**config.mk**
```make
export PLATFORM = ihp-sg13g2
export DESIGN_NAME = r2r_dac_wavegen
export DESIGN_NICKNAME = d
export VERILOG_FILES = /design/src/rtl/r2r_dac_pkg.sv /design/src/rtl/r2r_step_divider.sv /design/src/rtl/r2r_dac_wavegen.sv
export SDC_FILE = /design/constraint.sdc
export NUM_CORES = 1
export LEC_CHECK = 0
export ABC_CLOCK_PERIOD_IN_PS = 1600
export BUFFER_PORTS_ARGS = -buffer_cell sg13g2_buf_2
export CORE_ASPECT_RATIO = 0.7
export CORE_MARGIN = 25
export CORE_UTILIZATION = 30
export DETAILED_ROUTE_END_ITERATION = 8
export GPL_TIMING_DRIVEN = 0
export MAX_ROUTING_LAYER = Metal4
export PLACE_DENSITY_LB_ADDON = 0.08
export SETUP_SLACK_MARGIN = 0.3
export SYNTH_ARGS = -nofsm -noshare
export SYNTH_HDL_FRONTEND = slang
export SYNTH_SLANG_ARGS = --single-unit
```
**constraint.sdc**
```tcl
create_clock -name clk -period 1.6 [get_ports clk]
set_clock_uncertainty 0.05 [all_clocks]
set_input_delay 0.32 -clock clk [delete_from_list [all_inputs] [get_ports clk]]
set_output_delay 0.32 -clock clk [all_outputs]
set_load 0.005 [all_outputs]
```
**src/rtl/r2r_dac_pkg.sv**
```systemverilog
// Shared mode and direction encodings for the R2R ladder waveform generator.
package r2r_dac_pkg;

  typedef enum logic [1:0] {
    MODE_EXT = 2'd0,
    MODE_SAW = 2'd1,
    MODE_TRI = 2'd2,
    MODE_SQR = 2'd3
  } mode_e;

  typedef enum logic {
    DIR_UP   = 1'b0,
    DIR_DOWN = 1'b1
  } dir_e;

endpackage

```
**src/rtl/r2r_step_divider.sv**
```systemverilog
// Programmable step divider: counts 0..div and raises step_en on the terminal count.
module r2r_step_divider #(
  parameter int DIV_W = 8
) (
  input  logic             clk,
  input  logic             rst,
  input  logic             clr_i,
  input  logic             run_i,
  input  logic             load_i,
  input  logic [DIV_W-1:0] div_data_i,
  output logic             step_en_o
);

  logic [DIV_W-1:0] div_q, div_d;
  logic [DIV_W-1:0] cnt_q, cnt_d;

  // A clear (mode change) outranks a load, which in turn suppresses a due step.
  always_comb begin
    div_d     = div_q;
    cnt_d     = cnt_q;
    step_en_o = 1'b0;
    if (clr_i) begin
      cnt_d = '0;
    end else if (load_i) begin
      div_d = div_data_i;
      cnt_d = '0;
    end else if (!run_i) begin
      cnt_d = '0;
    end else if (cnt_q == div_q) begin
      cnt_d     = '0;
      step_en_o = 1'b1;
    end else begin
      cnt_d = cnt_q + 1'b1;
    end
  end

  always_ff @(posedge clk) begin
    if (rst) begin
      div_q <= '0;
      cnt_q <= '0;
    end else begin
      div_q <= div_d;
      cnt_q <= cnt_d;
    end
  end

endmodule

```
**src/rtl/r2r_dac_wavegen.sv**
```systemverilog
// R2R ladder waveform generator: EXT / SAW / TRI / SQR with step and wrap strobes.
// Optional amplitude port enabled by defining R2R_WAVEGEN_AMP_EN.
module r2r_dac_wavegen
  import r2r_dac_pkg::*;
#(
  parameter int DAC_W = 4,
  parameter int DIV_W = 8
) (
  input  logic             clk,
  input  logic             rst,
  input  logic [1:0]       mode,
  input  logic [DAC_W-1:0] data,
  input  logic [DIV_W-1:0] div_data,
  input  logic             load_divider,
`ifdef R2R_WAVEGEN_AMP_EN
  input  logic [DAC_W-1:0] amp,
`endif
  output logic [DAC_W-1:0] r2r_out,
  output logic             step,
  output logic             wrap
);

  localparam logic [DAC_W-1:0] ONE = {{(DAC_W-1){1'b0}}, 1'b1};

  logic [DAC_W-1:0] peak;
  logic [1:0]       mode_q;
  logic             mode_chg;
  logic             step_en;
  logic [DAC_W-1:0] phase_q, phase_d;
  dir_e             dir_q, dir_d;
  logic [DAC_W-1:0] r2r_out_q, r2r_out_d;
  logic             step_q, step_d;
  logic             wrap_q, wrap_d;

`ifdef R2R_WAVEGEN_AMP_EN
  assign peak = amp;
`else
  assign peak = '1;
`endif

  assign mode_chg = (mode != mode_q);

  r2r_step_divider #(.DIV_W(DIV_W)) u_div (
    .clk        (clk),
    .rst        (rst),
    .clr_i      (mode_chg),
    .run_i      (mode != MODE_EXT),
    .load_i     (load_divider),
    .div_data_i (div_data),
    .step_en_o  (step_en)
  );

  always_comb begin
    phase_d   = phase_q;
    dir_d     = dir_q;
    r2r_out_d = r2r_out_q;
    step_d    = 1'b0;
    wrap_d    = 1'b0;
    if (mode_chg) begin
      phase_d   = '0;
      dir_d     = DIR_UP;
      r2r_out_d = '0;
    end else if (mode == MODE_EXT) begin
      r2r_out_d = data;
    end else if (step_en) begin
      step_d = 1'b1;
      case (mode)
        MODE_TRI: begin
          // An UP phase already at or above PEAK (PEAK lowered) turns around immediately.
          if (dir_q == DIR_UP) begin
            if (peak == '0) begin
              phase_d = '0;
              wrap_d  = 1'b1;
            end else if (phase_q >= peak) begin
              phase_d = phase_q - ONE;
              dir_d   = DIR_DOWN;
            end else begin
              phase_d = phase_q + ONE;
              if (phase_d >= peak) dir_d = DIR_DOWN;
            end
          end else if (phase_q <= ONE) begin
            phase_d = '0;
            dir_d   = DIR_UP;
            wrap_d  = 1'b1;
          end else begin
            phase_d = phase_q - ONE;
          end
        end
        default: begin
          if (phase_q >= peak) begin
            phase_d = '0;
            wrap_d  = 1'b1;
          end else begin
            phase_d = phase_q + ONE;
          end
        end
      endcase
      if (mode == MODE_SQR) r2r_out_d = (phase_d > (peak >> 1)) ? peak : '0;
      else                  r2r_out_d = phase_d;
    end
  end

  always_ff @(posedge clk) begin
    if (rst) begin
      phase_q   <= '0;
      dir_q     <= DIR_UP;
      r2r_out_q <= '0;
      step_q    <= 1'b0;
      wrap_q    <= 1'b0;
    end else begin
      phase_q   <= phase_d;
      dir_q     <= dir_d;
      r2r_out_q <= r2r_out_d;
      step_q    <= step_d;
      wrap_q    <= wrap_d;
    end
  end

  // Tracking the live mode through reset avoids a spurious mode change on release.
  always_ff @(posedge clk) begin
    mode_q <= mode;
  end

  assign r2r_out = r2r_out_q;
  assign step    = step_q;
  assign wrap    = wrap_q;

endmodule

```
==> run summary, run 1 <==
Status - complete, no violations
Ys flop type - dfrbpq_1
Grt total ovfl - 0
Max-fanout violation count - 0
Vias in the first global route - 1647
Final Setup Violations - 0
Tap cells - 0
Clock power share - 25.8%
RR Startpoint - u_div.cnt_q[7]
Post-Synthesis Cells - 203
Dpl hpwl - 4974 µm
Clk slew on worst S/H paths - 0.04 ns
Synth top area share - 44.24%
Critical Path Fanout Max - 4
Post-Route WL - 6611 µm
WP data arrival - 1.30 ns
Pre-CTS WS - -0.1265 ns
Max cap viols - 0
DIE WIDTH - 173.7 µm
H-Tree Depth - 3
Synth top area cells - dfrbpq_1 (44%), xnor2_1 (6.3%), mux2_1 (5.1%), nor2_1 (4.3%), nor2b_1 (3.7%)
CTS tree - done
Hold_ws - 0.1812 ns
First-pass GRT wire length - 10120 µm
Routed len/inst - 22.56 µm
Synth unique cells - 28
# rows - 22
Worst Tran Pin Value - 0.3447 ns
Avg Cell Area, Syn - 15.82 µm²
N_diodes - 0
Clock root buffer - buf_4
Inserted Clock Buffers - 9
CP Capture Type - register
Beginning of the worst hold path - mode[0]
Core area - 0.01022 mm²
Starting Density - 31.43%
Maximum clock rate - 792.7 MHz
Avg Vias per Cell - 5.481
DRC Markers - 0
Die area - 0.02372 mm²
Pre-antenna DRT Iters - 4
Layout Nets - 309
Largest net degree at the start of global routing - 9
Pwr per Cell Area - 379.2 mW/mm²
Minimum clock period after layout - 1.261 ns
Switching share of power - 16.65%
Critical Path RT - 1.64 ns
Chip Height - 136.6 µm
RSZ-0062 raised after global routing - yes
Synth Warn # - 1
Sequential fraction of design power - 65.7%
Placed insts - 262
Hold Vio Cnt, Final - 0
Post-DRT Antenna Nets - 0
Peak VDD IR - 3.670 mV
Sink Count - 29
Startpoint types - register
GRT Total Usage - 5.528%
Fraction of layout cells with a size suffix above 1 - 21.16%
Max Slew Vio Count - 0
Port Buffer Count - 22
Critical path type - reg2reg
Initial antenna violation count - 0
Layout Area Growth over Synthesis - 25.76%
Worst-skew pair later-pin latency - 0.22 ns
DR vias - 1606
Fin cells - 293
RePlAce Congestion - 0.5696
Slew Limit Headroom - 86.25%
Switching Power - 0.0002550 W
Post-Syn Area - 0.003211 mm²
Comb pwr share - 8.5%
Initial drt markers - 90
Static Leak - 398.8 nW
IO Count - 23
Setup TNS - 0 ns
Top cell type by total area after synthesis - dfrbpq_1
#FFs+latches synth - 29
Tcrit/Tclk final - 78.84%
Cell Int Power - 0.001276 W
Overall power - 0.001532 W
Min-Delay Path Class - in2reg
Final Worst Setup Slack - 0.3386 ns
Register area share after synthesis - 44.24%
Maximum buffer depth of the clock tree - 2
Worst Setup SP - u_div.cnt_q[7]
==> layer usage <==
metal,up-vias,part of all wire (%),wire length (µm),track usage (%)
Metal5,-,0,0,-
Metal4,0,0.91,60,0
Metal3,20,54,3597,7.744
Metal2,716,45,2953,8.052
Metal1,870,-,-,-
==> cells in the final DEF, fill, tap and decap left out, types with 10 or more instances in the layout <==
master,Yosys,layout
a21oi_1,10,10
buf_1,11,28
buf_2,0,29
buf_4,1,14
dfrbpq_1,29,14
dfrbpq_2,0,15
nand2_1,13,13
nor2_1,19,19
nor2b_1,13,13
o21ai_1,10,10
tiehi,1,29
xnor2_1,14,14
==> sequential cells by signal, summed over array words and instances, names as in the netlist <==
register     cells
r2r_out          4
phase_q          4
u_div.cnt_q      8
mode_q           2
dir_q            1
u_div.div_q      8
wrap             1
step             1
==> power by group through the flow <==
stage	logic [W]	clock network (W)	registers (W)
global placement	0.000112	0	0.00101
global route	0.000145	0.000445	0.00101
CTS	0.000123	0.000411	0.00100
floorplan	0.0000764	0	0.00101
finish	0.000130	0.000396	0.00101
detailed placement	0.000114	0	0.00101
==> cell families (layout without fill, tap and decap cells) <==
group	count (synthesis)	count (layout)	share of synthesized area (%)
XOR/XNOR	21	21	9.492
flip-flops	29	29	44.24
buffers and inverters	17	79	3.786
AND/OR/NAND/NOR	95	95	27.23
multiplexers	9	9	5.085
AO/OA/AOI/OAI	31	31	9.937
other	1	29	0.2260
==> synth_stat cells (all sizes together) (6+ instances only) <==
| library cell | number |
|---|---|
| xor2 | 7 |
| nor2b | 14 |
| mux2 | 9 |
| a21oi | 10 |
| nand4 | 9 |
| dfrbpq | 29 |
| o21ai | 10 |
| and2 | 6 |
| nand2b | 9 |
| nand2 | 13 |
| nand3 | 8 |
| nor2 | 20 |
| a22oi | 6 |
| xnor2 | 14 |
| buf | 12 |
==> per-stage QoR <==
step / cell area (µm²) / utilization [%]
after floorplan: 3415 / -
after global placement: 3614 / 35.37
after detailed placement: 3680 / 36.01
after CTS: 3919 / 38.35
after global routing: 4039 / 39.52
final: 4039 / 39.52
==> worst max-delay path: stages, from the launching register on <==
cell      delay (ns)
dfrbpq_2        0.19
xnor2_1         0.09
nand4_1         0.15
buf_2           0.12
nor4_2          0.17
buf_2           0.14
buf_1           0.08
nand3_1         0.07
a21oi_1         0.07
==> timing repair <==
action | CTS | global route
hold endpoints to repair | 0 | 0
pin swaps | 6 | 14
endpoints found under the setup margin | 10 | 14
gates resized for setup | 9 | 20
setup buffers | 10 | 9
hold buffers | 0 | 0
==> final timing paths <==
path | end | slack (ns) | cells after the start
hold / removal | mode_q[0] | 0.18 | 1
setup reg to reg | dir_q | 0.34 | 8
setup / recovery | dir_q | 0.34 | 8
hold reg to reg | r2r_out[0] | 0.25 | 2
==> area by class of cell <==
class,instances,area (µm²)
fillers,672,6180
repair buffers,50,442.7
clock inverters,3,16.33
multi-input cells,156,1667
plain buffers,12,96.16
inverters,5,27.22
flip-flops and latches,29,1448
clock buffers,9,130.6
tie cells,29,210.5
No activity file was read; power rests on OpenSTA's default activity.
==> run 2, diff against run 1 <==
- ABC_CLOCK_PERIOD_IN_PS: 1600 -> 1250
- clock period: 1.6 -> 1.25 ns (I/O delays scaled with it)
==> run summary, run 2 (synthesis results as in run 1) <==
Status - finished with violations
Failing checks - negative setup slack
Fraction of layout cells with a size suffix above 1 - 25.66%
Port Buffer Count - 22
Sink Count - 29
GRT Total Usage - 5.504%
Starting Density - 31.43%
Critical path type - reg2reg
Worst Setup SP - u_div.div_q[5]
Largest net degree at the start of global routing - 9
RR Startpoint - u_div.div_q[5]
WP data arrival - 1.32 ns
Clock root buffer - buf_4
IO Count - 23
# rows - 22
Pre-antenna DRT Iters - 4
Routed len/inst - 21.78 µm
Biggest regs - u_div.cnt_q: 8 flops, u_div.div_q: 8 flops
Final Worst Setup Slack - -0.009873 ns
Layout Area Growth over Synthesis - 32.32%
Post-DRT Antenna Nets - 0
DRC Markers - 0
Clk slew on worst S/H paths - 0.04 ns
Critical Path Fanout Max - 3
Peak VDD IR - 7.854 mV
Hold Vio Cnt, Final - 0
Vias in the first global route - 1661
Placed insts - 262
Final Setup Violations - 1
Startpoint types - register
DR vias - 1557
Initial antenna violation count - 0
Avg Vias per Cell - 5.122
CTS tree - done
Maximum buffer depth of the clock tree - 2
Maximum clock rate - 793.7 MHz
RePlAce Congestion - 0.5731
Setup TNS - -0.009873 ns
N_diodes - 0
Max Slew Vio Count - 0
Max-fanout violation count - 0
Tap cells - 0
Commonest non-fill, non-tap cell in the layout - buf_1
Static Leak - 384.2 nW
Hold_ws - 0.1148 ns
Most frequent cells in the layout - buf_1 (37), tiehi (29), buf_2 (27), dfrbpq_2 (16)
Dpl hpwl - 4959 µm
Core area - 0.01022 mm²
Min-Delay Path Class - in2reg
Chip Height - 136.6 µm
Slew Limit Headroom - 89.41%
Fin cells - 304
Worst-skew pair later-pin latency - 0.23 ns
Critical Path RT - 1.31 ns
Tcrit/Tclk final - 100.8%
Inserted Clock Buffers - 9
Grt total ovfl - 0
Layout Nets - 316
Max cap viols - 0
Fill count - 674
Pwr per Cell Area - 476.2 mW/mm²
Initial drt markers - 64
First-pass GRT wire length - 10160 µm
Beginning of the worst hold path - mode[0]
R2r setup slk - -0.01 ns
Die area - 0.02372 mm²
DIE WIDTH - 173.7 µm
Worst Tran Pin Value - 0.2655 ns
RSZ-0062 raised after global routing - yes
Post-Route WL - 6622 µm
Minimum clock period after layout - 1.260 ns
H-Tree Depth - 3
CP Capture Type - register
[run 2: changes by cell type in the layout (fill, tap and decap cells not counted), sizes merged]
cell	previous run	this run
buf	71	82
[run 2: per-layer routing]
layer / vias up / GRT usage [%] / wire, µm
Metal1: 892 / - / -
Metal2: 653 / 8.013 / 3005
Metal3: 12 / 7.716 / 3566
Metal4: 0 / 0 / 50
Metal5: - / - / 0
[run 2: metrics by stage]
step	utilization [%]	area, µm²	power (W)	worst slack (ns)
4_1_cts	41.14	4204	0.002040	-0.006661
5_1_grt	41.58	4249	0.002110	-0.09726
6_report	41.58	4249	0.002024	-0.009873
2_1_floorplan	-	3467	0.001397	0.09042
3_3_place_gp	35.88	3667	0.001445	-0.3584
3_5_place_dp	36.52	3732	0.001448	-0.4061
[run 2: where the power goes]
group / switching (W) / internal [W] / total (W)
registers: 0.00000746 / 0.00128 / 0.00129
clock network: 0.000247 / 0.000306 / 0.000553
logic: 0.0000864 / 0.0000963 / 0.000183
total: 0.000341 / 0.00168 / 0.00202
[run 2: area by class of cell]
type	count	area, µm²	area share [%]
sequential	29	1450	34.12
clock buffer	13	159.7	3.757
multi-input combinational	156	1711	40.26
clock inverter	3	16.33	0.3843
tie	29	210.5	4.953
buffer	12	123.4	2.903
inverter	5	29.03	0.6832
timing repair buffer	57	549.8	12.94
[run 2: worst paths after layout]
path / end / depth (start not counted)
worst min-delay path: mode_q[0] / 1
worst min register to register: r2r_out[0] / 2
worst max register to register: r2r_out[0] / 7
worst max-delay path: r2r_out[0] / 7
[run 2: what timing repair did]
item	CTS	global route
endpoints found under the setup margin	27	27
hold buffers	0	0
setup buffers	20	6
pin swaps	22	6
gates resized for setup	35	1
[run 2: critical path, stage by stage, from the launching register on]
cell,delay [ns]
dfrbpq_2,0.20
xnor2_1,0.09
nand4_1,0.12
buf_4,0.11
or4_1,0.22
buf_2,0.10
a221oi_1,0.15
nand2b_1,0.10
==> run 3, diff against run 2 <==
- CORE_UTILIZATION: 30 -> 40
==> run summary, run 3 (synthesis results as in run 1) <==
Status - complete, no violations
Vias in the first global route - 1717
Pwr per Cell Area - 471.6 mW/mm²
RSZ-0062 raised after global routing - yes
Maximum clock rate - 826.1 MHz
Layout Area Growth over Synthesis - 33.11%
DIE WIDTH - 157.1 µm
Worst Tran Pin Value - 0.2504 ns
Static Leak - 230.1 nW
Grt total ovfl - 0
DRC Markers - 0
Maximum buffer depth of the clock tree - 2
Max Slew Vio Count - 0
Dpl hpwl - 4724 µm
Critical Path RT - 1.30 ns
First-pass GRT wire length - 10120 µm
Die area - 0.01963 mm²
WP data arrival - 1.26 ns
DR vias - 1586
Max cap viols - 0
Post-CTS Hold Buffers - 0
Final Setup Violations - 0
CTS tree - done
Critical path type - reg2reg
DRT Metal2 WL - 3083 µm
Clk slew on worst S/H paths - 0.04 ns
Hold EP - mode_q[0]
Largest net degree at the start of global routing - 9
Max-fanout violation count - 0
Peak VDD IR - 8.844 mV
Hold Vio Cnt, Final - 0
IO Count - 23
Biggest regs - u_div.cnt_q: 8 flops, u_div.div_q: 8 flops
Avg Vias per Cell - 5.269
Routed len/inst - 21.50 µm
Most frequent cells in the layout - buf_2 (30), buf_1 (29), tiehi (29), dfrbpq_2 (20), xnor2_1 (14)
WL Metal4 - 90 µm
Pre-CTS WS - -0.3727 ns
Fraction of layout cells with a size suffix above 1 - 30.23%
Chip Height - 125.0 µm
Critical Path Fanout Max - 8
Initial antenna violation count - 0
Worst-skew pair later-pin latency - 0.22 ns
Layout Nets - 313
GRT Total Usage - 6.448%
Initial drt markers - 60
Post-DRT Antenna Nets - 0
Commonest non-fill, non-tap cell in the layout - buf_2
Pre-antenna DRT Iters - 4
Port Buffer Count - 22
CP Capture Type - register
Sink Count - 29
Starting Density - 41.96%
H-Tree Depth - 3
Min-Delay Path Class - in2reg
Metal3 WL post-DR - 3298 µm
N_diodes - 0
R2r setup slk - 0.04 ns
RR Startpoint - u_div.div_q[5]
Placed cell area - 0.003732 mm²
Setup TNS - 0 ns
Post-Route WL - 6472 µm
Clock root buffer - buf_4
Worst Reg-to-Reg Cells - 8
Number of cells on the worst hold path - 1
RePlAce Congestion - 0.6021
Fin area - 0.004275 mm²
Inserted Clock Buffers - 9
Tap cells - 0
Minimum clock period after layout - 1.210 ns
Capturing point of the worst reg2reg path - dir_q
Tcrit/Tclk final - 96.84%
Final Worst Setup Slack - 0.03950 ns
Beginning of the worst hold path - mode[0]
Slew Limit Headroom - 90.01%
# rows - 19
Startpoint types - register
Core area - 0.007653 mm²
run 3: worst max-delay path by stage:
stage,startpoint,endpoint
global route,u_div.div_q[0],r2r_out[3]
global placement,mode[1],r2r_out[3]
floorplan,mode[1],dir_q
finish,u_div.div_q[5],dir_q
detailed placement,mode[1],dir_q
CTS,u_div.div_q[4],dir_q
run 3: layout make-up:
class | instances | area [µm²]
fillers | 445 | 3378
multi-input cells | 156 | 1725
flip-flops and latches | 29 | 1457
repair buffers | 54 | 542.5
tie cells | 29 | 210.5
clock buffers | 13 | 159.7
plain buffers | 12 | 134.3
inverters | 5 | 29.03
clock inverters | 3 | 16.33
run 3: repair_timing:
action | CTS | global route
setup endpoints to repair | 27 | 27
setup buffers | 20 | 3
pin swaps | 21 | 14
resized for setup | 24 | 28
run 3: per-stage QoR:
| stage | util [%] | total power [W] | hold WS [ns] | instances |
|---|---|---|---|---|
| after floorplan | - | 0.001397 | 0.2322 | 231 |
| after global placement | 47.91 | 0.001442 | 0.2419 | 253 |
| after detailed placement | 48.77 | 0.001446 | 0.2478 | 262 |
| after CTS | 54.17 | 0.002022 | 0.1117 | 298 |
| after global routing | 55.86 | 0.002098 | 0.1086 | 301 |
| final | 55.86 | 0.002016 | 0.1200 | 301 |
run 3: report_power, final:
group	switching [W]	internal, W	total [W]
Clock	0.000236	0.000306	0.000542
Combinational	0.0000867	0.0000970	0.000184
Sequential	0.00000795	0.00128	0.00129
run 3: routing by layer:
layer   part of all wire (%)  vias to the layer above  global-route usage [%]
Metal1                     -                      891                       -
Metal2                    48                      674                   9.954
Metal3                    51                       21                   8.766
Metal4                   1.4                        0                       0
Metal5                     0                        -                       -
run 3: worst max-delay path: stages (launching register included):
cell and delay [ns]:
dfrbpq_2 0.19, xnor2_1 0.10, nand4_1 0.13, buf_4 0.11, or4_1 0.18, buf_4 0.09, buf_8 0.08, o21ai_1 0.09
a21oi_1 0.07
